### config.mk
export PLATFORM = ihp-sg13g2
export DESIGN_NAME = cp0_ctrl
export DESIGN_NICKNAME = d
export VERILOG_FILES = /design/src/rtl/cp0_pkg.sv /design/src/rtl/cp0_exc_prio.sv /design/src/rtl/cp0_ctrl.sv
export SDC_FILE = /design/constraint.sdc
export NUM_CORES = 1
export LEC_CHECK = 0
export ABC_AREA = 1
export ABC_CLOCK_PERIOD_IN_PS = 2150
export BUFFER_PORTS_ARGS = -buffer_cell sg13g2_buf_1
export CORE_MARGIN = 20
export CORE_UTILIZATION = 49
export CTS_CLUSTER_DIAMETER = 60
export DETAILED_ROUTE_END_ITERATION = 6
export GPL_TIMING_DRIVEN = 0
export PLACE_DENSITY_LB_ADDON = 0.15
export SLEW_MARGIN = 5
export SYNTH_ARGS = -nofsm -noshare
export SYNTH_HDL_FRONTEND = slang
export SYNTH_SLANG_ARGS = --single-unit
export TNS_END_PERCENT = 30
### constraint.sdc
create_clock -name clk -period 2.15 [get_ports clk]
set_input_delay 0.43 -clock clk [delete_from_list [all_inputs] [get_ports clk]]
set_output_delay 0.43 -clock clk [all_outputs]
set_load 0.1 [all_outputs]
### src/rtl/cp0_pkg.sv
// Shared CP0 definitions: register numbers, PRId value, SR/Cause field positions,
// ExcCode values and the exception-level state encoding.
package cp0_pkg;

   localparam logic [4:0]  REG_SR     = 5'd12;
   localparam logic [4:0]  REG_CAUSE  = 5'd13;
   localparam logic [4:0]  REG_EPC    = 5'd14;
   localparam logic [4:0]  REG_PRID   = 5'd15;
   localparam logic [31:0] PRID_VALUE = 32'h4C59_0001;

   localparam int SR_IE_BIT     = 0;
   localparam int SR_EXL_BIT    = 1;
   localparam int SR_IM_LSB     = 10;
   localparam int CAUSE_EXC_LSB = 2;
   localparam int CAUSE_IP_LSB  = 10;
   localparam int CAUSE_BD_BIT  = 31;

   localparam logic [4:0] EXC_INT  = 5'd0;
   localparam logic [4:0] EXC_ADEL = 5'd4;
   localparam logic [4:0] EXC_ADES = 5'd5;
   localparam logic [4:0] EXC_RI   = 5'd10;
   localparam logic [4:0] EXC_OV   = 5'd12;

   typedef enum logic {
      ST_NORMAL  = 1'b0,
      ST_HANDLER = 1'b1
   } cp0_state_e;

endpackage

### src/rtl/cp0_exc_prio.sv
// Decides whether the M-stage instruction traps this cycle and with which ExcCode;
// a pending interrupt outranks a synchronous exception.
module cp0_exc_prio
   import cp0_pkg::*;
(
   input  logic [5:0] hw_int,
   input  logic [5:0] im,
   input  logic       ie,
   input  logic       exl,
   input  logic       m_valid,
   input  logic       exc_m,
   input  logic [4:0] exc_code_m,
   output logic       take,
   output logic [4:0] take_code
);

   logic int_pend;

   assign int_pend  = (|(hw_int & im)) & ie & ~exl;
   assign take      = m_valid & ~exl & (int_pend | exc_m);
   assign take_code = int_pend ? EXC_INT : exc_code_m;

endmodule

### src/rtl/cp0_ctrl.sv
// Coprocessor-0 control: SR/Cause/EPC/PRId, exception entry and eret, mtc0/mfc0 access.
module cp0_ctrl
   import cp0_pkg::*;
(
   input  logic        clk,
   input  logic        reset,
   input  logic [5:0]  hw_int,
   input  logic        m_valid,
   input  logic [31:0] pc_m,
   input  logic        bd_m,
   input  logic        exc_m,
   input  logic [4:0]  exc_code_m,
   input  logic        eret_m,
   input  logic        we,
   input  logic [4:0]  waddr,
   input  logic [4:0]  raddr,
   input  logic [31:0] wdata,
   output logic        int_req,
   output logic [31:0] epc,
   output logic [31:0] rdata,
   output logic        exl
);

   cp0_state_e  state;
   logic [5:0]  im;
   logic        ie;
   logic [5:0]  ip;
   logic [4:0]  exc_code;
   logic        bd;
   logic [31:0] epc_q;
   logic        take;
   logic [4:0]  take_code;
   logic        wr_sr;
   logic        wr_epc;

   assign exl    = state;
   assign epc    = epc_q;
   assign wr_sr  = we && (waddr == REG_SR);
   assign wr_epc = we && (waddr == REG_EPC);

   cp0_exc_prio u_prio (
      .hw_int     (hw_int),
      .im         (im),
      .ie         (ie),
      .exl        (exl),
      .m_valid    (m_valid),
      .exc_m      (exc_m),
      .exc_code_m (exc_code_m),
      .take       (take),
      .take_code  (take_code)
   );

   // Suppressed during reset so a trapping M-stage op cannot flush while held in reset.
   assign int_req = take & reset;

   always_ff @(posedge clk or negedge reset) begin
      if (!reset) begin
         state    <= ST_NORMAL;
         im       <= '0;
         ie       <= 1'b0;
         ip       <= '0;
         exc_code <= '0;
         bd       <= 1'b0;
         epc_q    <= '0;
      end else begin
         ip <= hw_int;
         if (wr_sr) begin
            im <= wdata[SR_IM_LSB +: 6];
            ie <= wdata[SR_IE_BIT];
         end
         // Exception entry owns EXL/EPC/Cause; otherwise mtc0 beats eret for EXL.
         if (take) begin
            state    <= ST_HANDLER;
            exc_code <= take_code;
            bd       <= bd_m;
            epc_q    <= bd_m ? (pc_m - 32'd4) : pc_m;
         end else begin
            if (wr_sr)
               state <= wdata[SR_EXL_BIT] ? ST_HANDLER : ST_NORMAL;
            else if (eret_m && m_valid && state == ST_HANDLER)
               state <= ST_NORMAL;
            if (wr_epc)
               epc_q <= {wdata[31:2], 2'b00};
         end
      end
   end

   always_comb begin
      rdata = '0;
      case (raddr)
         REG_SR: begin
            rdata[SR_IM_LSB +: 6] = im;
            rdata[SR_EXL_BIT]     = exl;
            rdata[SR_IE_BIT]      = ie;
         end
         REG_CAUSE: begin
            rdata[CAUSE_BD_BIT]        = bd;
            rdata[CAUSE_IP_LSB +: 6]   = ip;
            rdata[CAUSE_EXC_LSB +: 5]  = exc_code;
         end
         REG_EPC:  rdata = epc_q;
         REG_PRID: rdata = PRID_VALUE;
         default:  rdata = '0;
      endcase
   end

endmodule

Yosys cells after proc, flatten, opt, wreduce, memory -nomap -nowiden
Index checks and enable logic that the tools add are counted.
{"block": "word_totals", "ff_bits": 52, "inputBits": 92, "output_inout_bits": 66, "wordCells": 43}
{"block": "op_classes", "addsub": 1, "eq_ne": 6, "muxes": 14, "bitwise_logic": 8, "reduce_logical": 7}
{"op": "32-bit two-way mux", "count": 3}
{"op": "32-bit by 3-bit subtractor with 32-bit output (second input constant)", "count": 1}
{"op": "5-bit by 4-bit equality test with 1-bit output (second input constant)", "count": 6}
{"op": "15-bit case mux with 2 select lines", "count": 1}
{"op": "6-bit case mux with 3 select lines", "count": 1}
{"op": "5-bit case mux with 2 select lines", "count": 1}
{"op": "6-bit AND", "count": 1}
{"op": "2-bit case mux with 3 select lines", "count": 1}
{"op": "6-bit OR reduction", "count": 1}
{"op": "1-bit AND", "count": 5}
{"op": "5-bit two-way mux", "count": 1}
{"op": "1-bit logical AND", "count": 4}
{"op": "1-bit two-way mux", "count": 4}
{"op": "3-bit two-way mux", "count": 1}
{"op": "3-bit nonzero test", "count": 1}
{"op": "1-bit case mux with 2 select lines", "count": 1}
{"op": "2-bit nonzero test", "count": 1}
{"op": "1-bit inverter", "count": 1}
{"op": "1-bit bitwise OR", "count": 1}

Longest topological paths before layout
Gate-level depths: netlist of run 1.
{"block": "logic_depth", "depth_word": 7, "ltp_mapped": 14, "mapped_depth_nobuf": 12}

By module
From an unflattened synthesis of run 1, not the netlist that was laid out.
{"block": "unflattened", "cells_unflattened": 440, "hier_area_um2": 5742.2}
{"mod": "cp0_ctrl", "instances": 1, "cells_per_inst": 418, "area_per_inst_um2": 5542.6, "seq_area_each_um2": 2547.4}
{"mod": "cp0_exc_prio", "instances": 1, "cells_per_inst": 22, "area_per_inst_um2": 199.6, "seq_area_each_um2": 0.0}

Worst setup path before layout of run 1
No wires, ideal clock.
{"block": "synth_timing", "kind": "input -> output", "startpoint": "input hw_int[5]", "endpoint": "output int_req", "arrival_ns": 1.781, "required_ns": 1.720, "slack_ns": -0.061, "cell_stages": 9, "n_path_buf": 3, "path_cell_list": "nand2_1 -> nand4_1 -> o21ai_1 -> nand2b_1 -> nand2_1 -> buf_2 -> buf_1 -> buf_1 -> nor2b_1"}
{"block": "synth_via", "elab_chain_cells": 7}
{"element": "start: declaration", "line": "cp0_ctrl.sv:7", "rtl": "input logic [5:0] hw_int,"}
{"element": "6-bit AND", "line": "cp0_exc_prio.sv:19", "rtl": "assign int_pend = (|(hw_int & im)) & ie & ~exl;"}
{"element": "6-bit OR reduction", "line": "cp0_exc_prio.sv:19"}
{"element": "1-bit AND (2 in a row)", "line": "cp0_exc_prio.sv:19"}
{"element": "1-bit bitwise OR", "line": "cp0_exc_prio.sv:20", "rtl": "assign take = m_valid & ~exl & (int_pend | exc_m);"}
{"element": "1-bit AND", "line": "cp0_exc_prio.sv:20"}
{"element": "1-bit AND", "line": "cp0_ctrl.sv:54", "rtl": "assign int_req = take & reset;"}
{"element": "end: declaration", "line": "cp0_ctrl.sv:18", "rtl": "output logic int_req,"}
Every way passes these cells.

Final worst setup path of run 1
{"block": "layout_timing", "startpoint": "input hw_int[1]", "endpoint": "output int_req"}
The elaborated chain is that of the path after synthesis.

==> results of run 1 <==
[final cells by class]
type	instances	area [um2]	share of cell area, %
Buffer	18	178	2.44
Timing Repair Buffer	185	1390	19.1
Inverter	59	334	4.59
Clock inverter	4	21.8	0.299
Sequential cell	52	2550	35.0
Clock buffer	9	131	1.79
Multi-Input combinational cell	303	2680	36.8
[layer usage]
metal	wire length [um]	share of wire, %	track usage [%]	vias up
Metal4	584	3.4	0.0639	0
Metal2	8660	50	26.0	1695
Metal5	0	0	0	-
Metal1	-	-	-	1851
Metal3	7950	46	17.1	115
[cells by family after synthesis]
family	after synthesis	synth area share, %
multiplexers	4	1.27
AND/OR/NAND/NOR	181	25.4
AO/OA/AOI/OAI	111	18.2
buffers and inverters	78	8.84
XOR/XNOR	7	1.77
flip-flops	52	44.5
[worst reg2reg max path, stage delays in order (launching register included)]
cell and delay [ns]:
dfrbpq_1 0.20, nand2_1 0.05, nand4_1 0.14, o21ai_1 0.17, nand2b_1 0.09, nand2_1 0.07, buf_4 0.13, inv_4 0.04
nor2b_1 0.05, buf_2 0.16, inv_1 0.11, buf_1 0.15, buf_1 0.19, o21ai_1 0.07, nand2b_1 0.10, nand2_1 0.05
[registers in the layout (all words and copies together), names as in the netlist]
| signal | count |
|---|---|
| epc | 32 |
| im | 6 |
| ip | 6 |
| exc_code | 5 |
| bd | 1 |
| exl | 1 |
| ie | 1 |
[path summary, 6_finish.rpt]
kind / start / end / slack (ns)
max in group asynchronous: reset / exc_code[3] / 1.06
max: hw_int[1] / int_req / 0.07
min: hw_int[1] / ip[1] / 0.29
max reg2reg: im[1] / epc[27] / 0.28
min in group asynchronous: reset / ip[4] / 0.58
min reg2reg: exc_code[3] / exc_code[3] / 0.30
[cells in the final DEF (no fill, tap or decap), types with 3 or more instances in the layout]
| master | instances |
|---|---|
| a21o_1 | 4 |
| buf_4 | 15 |
| a22oi_1 | 13 |
| inv_1 | 60 |
| nor3_1 | 3 |
| nor2_1 | 28 |
| a21oi_1 | 29 |
| nand2b_1 | 7 |
| nor2b_1 | 18 |
| o21ai_1 | 65 |
| buf_1 | 185 |
| xnor2_1 | 3 |
| nand3_1 | 16 |
| dfrbpq_1 | 52 |
| mux2_1 | 4 |
| nand4_1 | 8 |
| xor2_1 | 4 |
| buf_2 | 10 |
| nand2_1 | 95 |
[power groups by stage]
stage,clock [mW],combinational [mW],sequential (mW)
after CTS,0.385,1.51,1.83
after detailed placement,0,1.50,1.84
after floorplan,0,0.383,2.63
after global routing,0.416,1.58,1.85
after global placement,0,1.47,1.84
final,0.382,1.51,1.83
[timing repair]
item / in CTS / in global routing
setup buffers: 1 / 0
hold buffers: 0 / 0
setup endpoints to repair: 1 / 10
resized for setup: 8 / 11
hold endpoints to repair: 0 / 0
pin swaps: 1 / 2
[through the flow]
step | hold WS (ns) | setup slack [ns] | instance area (um2)
CTS | 0.279 | 0.0129 | 7250
detailed placement | 0.289 | -0.669 | 7070
global placement | 0.277 | -0.495 | 6870
floorplan | 0.266 | 0.135 | 5730
global route | 0.268 | -0.0527 | 7280
finish | 0.287 | 0.0692 | 7280
==> flow_metrics.py, run 1 <==
metrics = {
    "sta": {
        "max_freq_ghz": 0.481,
        "setup_tns_ns": 0,
        "period_share_pct": 96.8,
        "period_minus_slack_ns": 2.08,
        "max_slew_margin_pct": 82.0,
        "drv_fanout": 0,
        "finalClockSkew_ns": 0.00628,
        "tightest_slew_ns": 0.452,
        "slew_violations": 0,
        "setup_violations": 0,
        "hold_viol_final": 0,
        "grt_setup_unrepaired": "yes",
    },
    "cts": {
        "ctsHtreeMaxLevel": 3,
        "cts_buffers": 9,
        "insertion_delay_ns": 0.23,
        "cts_max_path_buffers": 2,
        "cts-root-buf": "buf_4",
        "clock_sinks": 52,
        "cts_tree": "built",
        "cts.clk_slew.worst_paths_ns": 0.05,
    },
    "floorplan": {
        "ios": 158,
        "dieArea_mm2": 0.0219,
        "fp.dieH_um": 148,
        "start_util_pct": 52.2,
        "rows": 27,
        "tap_cells": 0,
        "dieWidth_um": 148,
        "core_area_mm2": 0.0110,
    },
    "worst_setup_path": {
        "cp-end-kind": "output pin",
        "cp_num_buf_inv": 6,
        "r2r_cells": 15,
        "crit_chain": "buf_1 > nand2_1 > nand4_1 > o21ai_1 > nand2b_1 > nand2_1 > buf_4 > buf_4 > buf_4 > buf_4 > nor2b_2 > buf_8",
        "cp_max_fo": 8,
        "cp-start-kind": "input pin",
        "crit_slowest_cell": "o21ai_1",
        "cp_num_cells": 12,
        "critPathKind": "in2out",
        "path_common_cell": "buf_4",
        "cp_top_family": "buffers and inverters",
        "required_ns": 1.72,
        "arrival_ns": 1.65,
        "cpPeakStageDelay_ns": 0.17,
    },
    "power": {
        "intPower_mw": 2.15,
        "p_clk_share_pct": 10.3,
        "finalPower_mw": 3.72,
        "power_density_mw_per_mm2": 511,
        "seqPwrFrac_pct": 49.1,
        "ir_drop_mv": 5.65,
        "power_switching_mw": 1.57,
        "pwr-share-comb_pct": 40.6,
        "switching_share_pct": 42.1,
        "p_leak_nw": 260,
    },
    "drt": {
        "antenna_left": 0,
        "wl_um": 17200,
        "dr.pass1.iters": 4,
        "via_per_inst": 5.81,
        "num_vias": 3661,
        "remaining_drc_errors": 0,
        "routedWlPerCell_um": 27.3,
        "drtIter0Drc": 246,
    },
    "logic_synthesis": {
        "synth_nets": 525,
        "yosys-top-cells-count": "nand2_1, o21ai_1, inv_1",
        "ys.flop_type": "dfrbpq_1",
        "yosysSeqAreaShare_pct": 44.5,
        "yosysMostFrequentCell": "nand2_1",
        "ys_ff_latch": 52,
        "synth.distinct_cells": 26,
        "synth_top_area_share_pct": 44.5,
        "netlist_area_mm2": 0.00573,
        "yosys_warnings": 1,
        "yosys.area.top_type": "dfrbpq_1",
        "syn_avg_cell_area_um2": 13.2,
        "synthTopCellsByArea": "dfrbpq_1, nand2_1, o21ai_1",
        "syn_inst": 433,
    },
    "place": {
        "port_buffers": 157,
        "place_congestion": 0.571,
        "dp_hpwl_um": 14600,
        "dp.cells": 617,
    },
    "global_route": {
        "grtUsageTotal_pct": 10.5,
        "grt_overflow_total": 0,
        "grt_pass1_wl_um": 25300,
        "grt_pass1_vias": 3733,
        "antenna_found_initial": 0,
        "grt_max_degree": 9,
    },
    "cells_and_area": {
        "area.growth.synth_to_final_pct": 27.1,
        "finish.utilization_pct": 66.3,
        "finalNonFillerCells": 630,
        "fillerInstances": 615,
        "final_nets": 720,
        "antenna_cells": 0,
        "layout-drive-gt1-share_pct": 5.56,
    },
    "worst_hold_path": {
        "holdPathStages": 1,
        "hold_path_class": "in2reg",
    },
    "status": {
        "status": "finished clean",
    },
    "flow_run": {
        "drv_cap": 0,
    },
}
Power figures use the tool's default switching activity.
==> run 2: changes to the inputs <==
- PLACE_DENSITY: not set -> 0.82
- PLACE_DENSITY_LB_ADDON: 0.15 -> not set
==> run 2 against run 1 <==
  * Routed wire length up 2.6%
  * Power up 0.44%
  * Global-route usage up 0.44 points
  * Clock power up 1%
  * Die area unchanged
  * Sequential power about the same
  * Final area about the same
  * Critical path depth down 4
  * Register-to-register slack worse by 0.03 ns
  * Critical path type unchanged
  * Critical endpoint is now rdata[3]
  * Largest power group unchanged
==> flow_metrics.py, run 2 (same netlist as run 1, synthesis figures left out) <==
metrics = {
    "status": {
        "status": "finished clean",
    },
    "sta": {
        "tightest_slew_ns": 0.459,
        "slew_violations": 0,
        "max_slew_margin_pct": 81.7,
        "period_minus_slack_ns": 2.06,
        "setup_tns_ns": 0,
        "period_share_pct": 95.7,
        "setup_violations": 0,
        "drv_fanout": 0,
        "max_freq_ghz": 0.486,
        "finalHoldWorstSlack_ns": 0.283,
        "finalClockSkew_ns": 0.00660,
        "hold_viol_final": 0,
    },
    "drt": {
        "wl_metal4_um": 840,
        "metal2_length_um": 9010,
        "remaining_drc_errors": 0,
        "antenna_left": 0,
        "num_vias": 3596,
        "wl_metal3_um": 7770,
        "wl_um": 17600,
        "dr.pass1.iters": 4,
        "via_per_inst": 5.71,
        "routedWlPerCell_um": 28.0,
        "drtIter0Drc": 200,
    },
    "worst_setup_path": {
        "cp_max_fo": 8,
        "cpPeakStageDelay_ns": 0.37,
        "r2r_cells": 16,
        "cp-end-kind": "output pin",
        "r2r-end": "epc[27]",
        "crit_slowest_cell": "buf_1",
        "critPathKind": "in2out",
        "r2r-start": "im[1]",
        "crit_chain": "buf_1 > nand3_1 > inv_1 > nand2_1 > buf_1 > buf_1 > o21ai_1 > buf_1",
        "required_ns": 1.72,
        "path_common_cell": "buf_1",
        "rrSetupSlack_ns": 0.25,
        "cp-start-kind": "input pin",
        "arrival_ns": 1.63,
    },
    "global_route": {
        "grt_overflow_total": 0,
        "grt_max_degree": 9,
        "grtUsageTotal_pct": 11.0,
        "grt_pass1_wl_um": 26200,
        "antenna_found_initial": 0,
        "grt_pass1_vias": 3665,
    },
    "cts": {
        "cts_max_path_buffers": 2,
        "insertion_delay_ns": 0.24,
        "cts-root-buf": "buf_4",
        "cts_tree": "built",
        "clock_sinks": 52,
        "ctsHtreeMaxLevel": 3,
        "cts.clk_slew.worst_paths_ns": 0.05,
        "cts_buffers": 9,
        "holdBufCountCts": 0,
    },
    "cells_and_area": {
        "layout_common_cells": "buf_1, nand2_1, o21ai_1",
        "finalNonFillerCells": 630,
        "area.growth.synth_to_final_pct": 27.1,
        "final_nets": 720,
        "largest_reg_flops": 32,
        "layout-drive-gt1-share_pct": 4.29,
        "fillerInstances": 602,
        "stdcell_area_mm2": 0.00728,
        "finish.utilization_pct": 66.3,
        "antenna_cells": 0,
        "mostFrequentLayoutCell": "buf_1",
    },
    "power": {
        "switching_share_pct": 42.3,
        "power_density_mw_per_mm2": 514,
        "pwr-share-comb_pct": 40.5,
        "seqPwrFrac_pct": 49.2,
        "p_leak_nw": 263,
        "p_clk_share_pct": 10.4,
        "power_switching_mw": 1.58,
        "intPower_mw": 2.16,
        "ir_drop_mv": 5.64,
    },
    "worst_hold_path": {
        "whs_endpoint": "ip[2]",
        "min_from": "hw_int[2]",
        "hold_path_class": "in2reg",
        "holdPathStages": 1,
    },
    "place": {
        "port_buffers": 157,
        "dp.cells": 617,
        "place_area_mm2": 0.00707,
        "dp_hpwl_um": 15000,
        "place_congestion": 0.586,
    },
    "floorplan": {
        "ios": 158,
        "dieWidth_um": 148,
        "rows": 27,
        "start_util_pct": 52.2,
        "dieArea_mm2": 0.0219,
        "core_area_mm2": 0.0110,
        "tap_cells": 0,
        "fp.dieH_um": 148,
    },
    "flow_run": {
        "drv_cap": 0,
    },
}
==> run 2: worst max-delay path, delay by kind of cell <==
family	cells	cell delay, ns
AO/OA/AOI/OAI	1	0.14
buffers and inverters	5	0.81
AND/OR/NAND/NOR	2	0.24
==> run 2: metal layers <==
layer / vias to the layer above / global-route usage (%) / share of wire, %
Metal1: 1847 / - / -
Metal3: 130 / 17.1 / 44
Metal4: 3 / 0.234 / 4.8
Metal5: - / 0 / 0.14
Metal2: 1616 / 27.9 / 51
==> run 2: final cells by class <==
class / instances / area [um2] / share of cell area [%]
timing repair buffer: 185 / 1390 / 19.1
multi-input combinational: 303 / 2680 / 36.8
inverter: 59 / 334 / 4.59
buffer: 18 / 172 / 2.37
clock buffer: 9 / 131 / 1.80
sequential: 52 / 2550 / 35.0
clock inverter: 4 / 21.8 / 0.299
==> run 2: how the worst max path moves through the flow <==
stage | from | end | slack (ns) | depth (start not counted)
after floorplan | raddr[1] | rdata[16] | 0.14 | 5
after global placement | hw_int[5] | int_req | -0.50 | 11
after detailed placement | hw_int[5] | int_req | -0.71 | 13
after CTS | hw_int[5] | int_req | 0.04 | 12
after global routing | hw_int[1] | int_req | -0.02 | 12
final | raddr[1] | rdata[3] | 0.09 | 8
==> run 2: repair_timing <==
| item | CTS | global route |
|---|---|---|
| setup buffers | 1 | 0 |
| pin swaps | 1 | 2 |
| resized for setup | 8 | 4 |
| hold endpoints to repair | 0 | 0 |
| endpoints found under the setup margin | 2 | 2 |
==> run 2: metrics by stage <==
step | worst slack (ns) | total power [mW]
6_report | 0.0931 | 3.74
5_1_grt | -0.0233 | 3.87
4_1_cts | 0.0351 | 3.73
3_5_place_dp | -0.712 | 3.35
3_3_place_gp | -0.496 | 3.30
2_1_floorplan | 0.135 | 3.01
==> run 2: power by group through the flow <==
stage               clock network, mW  logic, mW  registers (mW)
finish                          0.387       1.51            1.84
global route                    0.419       1.59            1.86
CTS                             0.386       1.51            1.84
detailed placement                  0       1.50            1.85
global placement                    0       1.46            1.85
floorplan                           0      0.383            2.63
==> run 3: changes to the inputs <==
- GPL_TIMING_DRIVEN: 0 -> not set
- SKIP_LAST_GASP: not set -> 1
==> run 3 against run 2 <==
  * Power decreased by 0.51%
  * Core utilization grew 2.2 points
  * Maximum frequency up 6.3%
  * Final cell count shrank 0.79%
  * Critical path depth is the same
  * Die area stayed put
  * Via count shrank 2.9%
==> flow_metrics.py, run 3 (same netlist as run 1, synthesis figures left out) <==
metrics = {
    "cts": {
        "insertion_delay_ns": 0.24,
        "cts_buffers": 9,
        "ctsHtreeMaxLevel": 3,
        "holdBufCountCts": 0,
        "cts-root-buf": "buf_4",
        "cts_max_path_buffers": 2,
        "clock_sinks": 52,
        "cts_tree": "built",
        "cts_resized": 0,
        "cts.clk_slew.worst_paths_ns": 0.05,
        "cts_setup_buffers": 0,
    },
    "worst_setup_path": {
        "crit_chain": "buf_1 > nand3_1 > inv_1 > nand2_1 > buf_1 > buf_1 > o21ai_1 > buf_8",
        "critPathKind": "in2out",
        "cp-startpoint": "raddr[1]",
        "cpPeakStageDelay_ns": 0.20,
        "crit_slowest_cell": "nand2_1",
        "arrival_ns": 1.51,
        "cp-start-kind": "input pin",
        "cp-end-kind": "output pin",
        "path_common_cell": "buf_1",
        "cp-endpoint": "rdata[19]",
        "r2r-end": "epc[13]",
        "required_ns": 1.72,
        "r2r-start": "im[3]",
        "r2r_cells": 11,
        "cp_max_fo": 8,
        "rrSetupSlack_ns": 0.64,
    },
    "power": {
        "power_density_mw_per_mm2": 495,
        "p_leak_nw": 263,
        "ir_drop_mv": 11.9,
    },
    "floorplan": {
        "tap_cells": 0,
        "dieWidth_um": 148,
        "start_util_pct": 52.2,
        "dieArea_mm2": 0.0219,
        "fp.dieH_um": 148,
        "ios": 158,
        "core_area_mm2": 0.0110,
        "rows": 27,
    },
    "place": {
        "dp_hpwl_um": 14300,
        "place_area_mm2": 0.00737,
        "place_congestion": 0.587,
        "port_buffers": 157,
    },
    "sta": {
        "max_freq_ghz": 0.517,
        "finalClockSkew_ns": 0.00734,
        "grt_setup_unrepaired": "no",
        "hold_viol_final": 0,
        "period_minus_slack_ns": 1.94,
        "tightest_slew_ns": 0.447,
        "max_slew_margin_pct": 82.2,
        "slew_violations": 0,
        "setup_violations": 0,
        "drv_fanout": 0,
        "period_share_pct": 90.0,
        "setup_tns_ns": 0,
    },
    "drt": {
        "remaining_drc_errors": 0,
        "via_per_inst": 5.59,
        "antenna_left": 0,
        "wl_um": 16500,
        "num_vias": 3492,
        "dr.pass1.iters": 4,
        "drtIter0Drc": 194,
        "routedWlPerCell_um": 26.4,
    },
    "cells_and_area": {
        "finish.utilization_pct": 68.5,
        "stdcell_area_mm2": 0.00752,
        "area.growth.synth_to_final_pct": 31.3,
        "multiInputGateArea_mm2": 0.00268,
        "final_nets": 715,
        "mostFrequentLayoutCell": "buf_1",
        "layout-drive-gt1-share_pct": 8.16,
        "fillerInstances": 579,
        "final-seq-area_mm2": 0.00255,
        "antenna_cells": 0,
        "layout_common_cells": "buf_1, nand2_1, o21ai_1",
        "largest_reg_flops": 32,
    },
    "worst_hold_path": {
        "hold_path_class": "in2reg",
    },
    "global_route": {
        "grt_pass1_wl_um": 24400,
        "grtUsageTotal_pct": 10.1,
        "grt_max_degree": 9,
        "grt_pass1_vias": 3524,
        "antenna_found_initial": 0,
        "grt_overflow_total": 0,
    },
    "status": {
        "status": "finished clean",
    },
    "flow_run": {
        "drv_cap": 0,
    },
}
==> run 3: layout make-up <==
| type | instances | area share, % |
|---|---|---|
| Clock buffer | 9 | 1.74 |
| Clock inverter | 4 | 0.290 |
| Inverter | 59 | 4.44 |
| Timing Repair Buffer | 198 | 24.0 |
| Multi-Input combinational cell | 303 | 35.6 |
| Sequential cell | 52 | 33.9 |
==> run 3: power breakdown <==
part	total (mW)	internal [mW]	switching (mW)
Sequential	1.83	1.70	0.127
Clock	0.380	0.160	0.219
Combinational	1.51	0.291	1.22
==> run 3: routing by layer <==
layer   routed length (um)  vias to the layer above  GRT usage (%)
Metal2                8670                     1519           26.1
Metal4                 850                        0          0.383
Metal1                   -                     1832              -
Metal3                7010                      141           15.2
Metal5                   0                        -              0
==> run 3: through the flow <==
| step | cells | hold WS [ns] | setup slack, ns | total power, mW |
|---|---|---|---|---|
| after floorplan | 433 | 0.266 | 0.135 | 3.01 |
| after global placement | 612 | 0.279 | 0.274 | 3.33 |
| after detailed placement | 612 | 0.290 | 0.230 | 3.36 |
| after CTS | 625 | 0.272 | 0.225 | 3.73 |
| after global routing | 625 | 0.258 | 0.133 | 3.85 |
| final | 625 | 0.281 | 0.215 | 3.72 |
==> run 3: critical path, delay by kind of cell <==
kind,cells,cell delay [ns]
compound gates,1,0.16
buf+inv,5,0.63
simple gates,2,0.28
==> run 3: worst min path at each step <==
| stage | from | endpoint | slack, ns | cells past startpoint |
|---|---|---|---|---|
| 2_1_floorplan | exc_code[0] | exc_code[0] | 0.27 | 2 |
| 3_3_place_gp | exc_code[1] | exc_code[1] | 0.28 | 2 |
| 3_5_place_dp | exc_code[0] | exc_code[0] | 0.29 | 2 |
| 4_1_cts | hw_int[3] | ip[3] | 0.27 | 1 |
| 5_1_grt | hw_int[1] | ip[1] | 0.26 | 1 |
| 6_report | hw_int[3] | ip[3] | 0.28 | 1 |
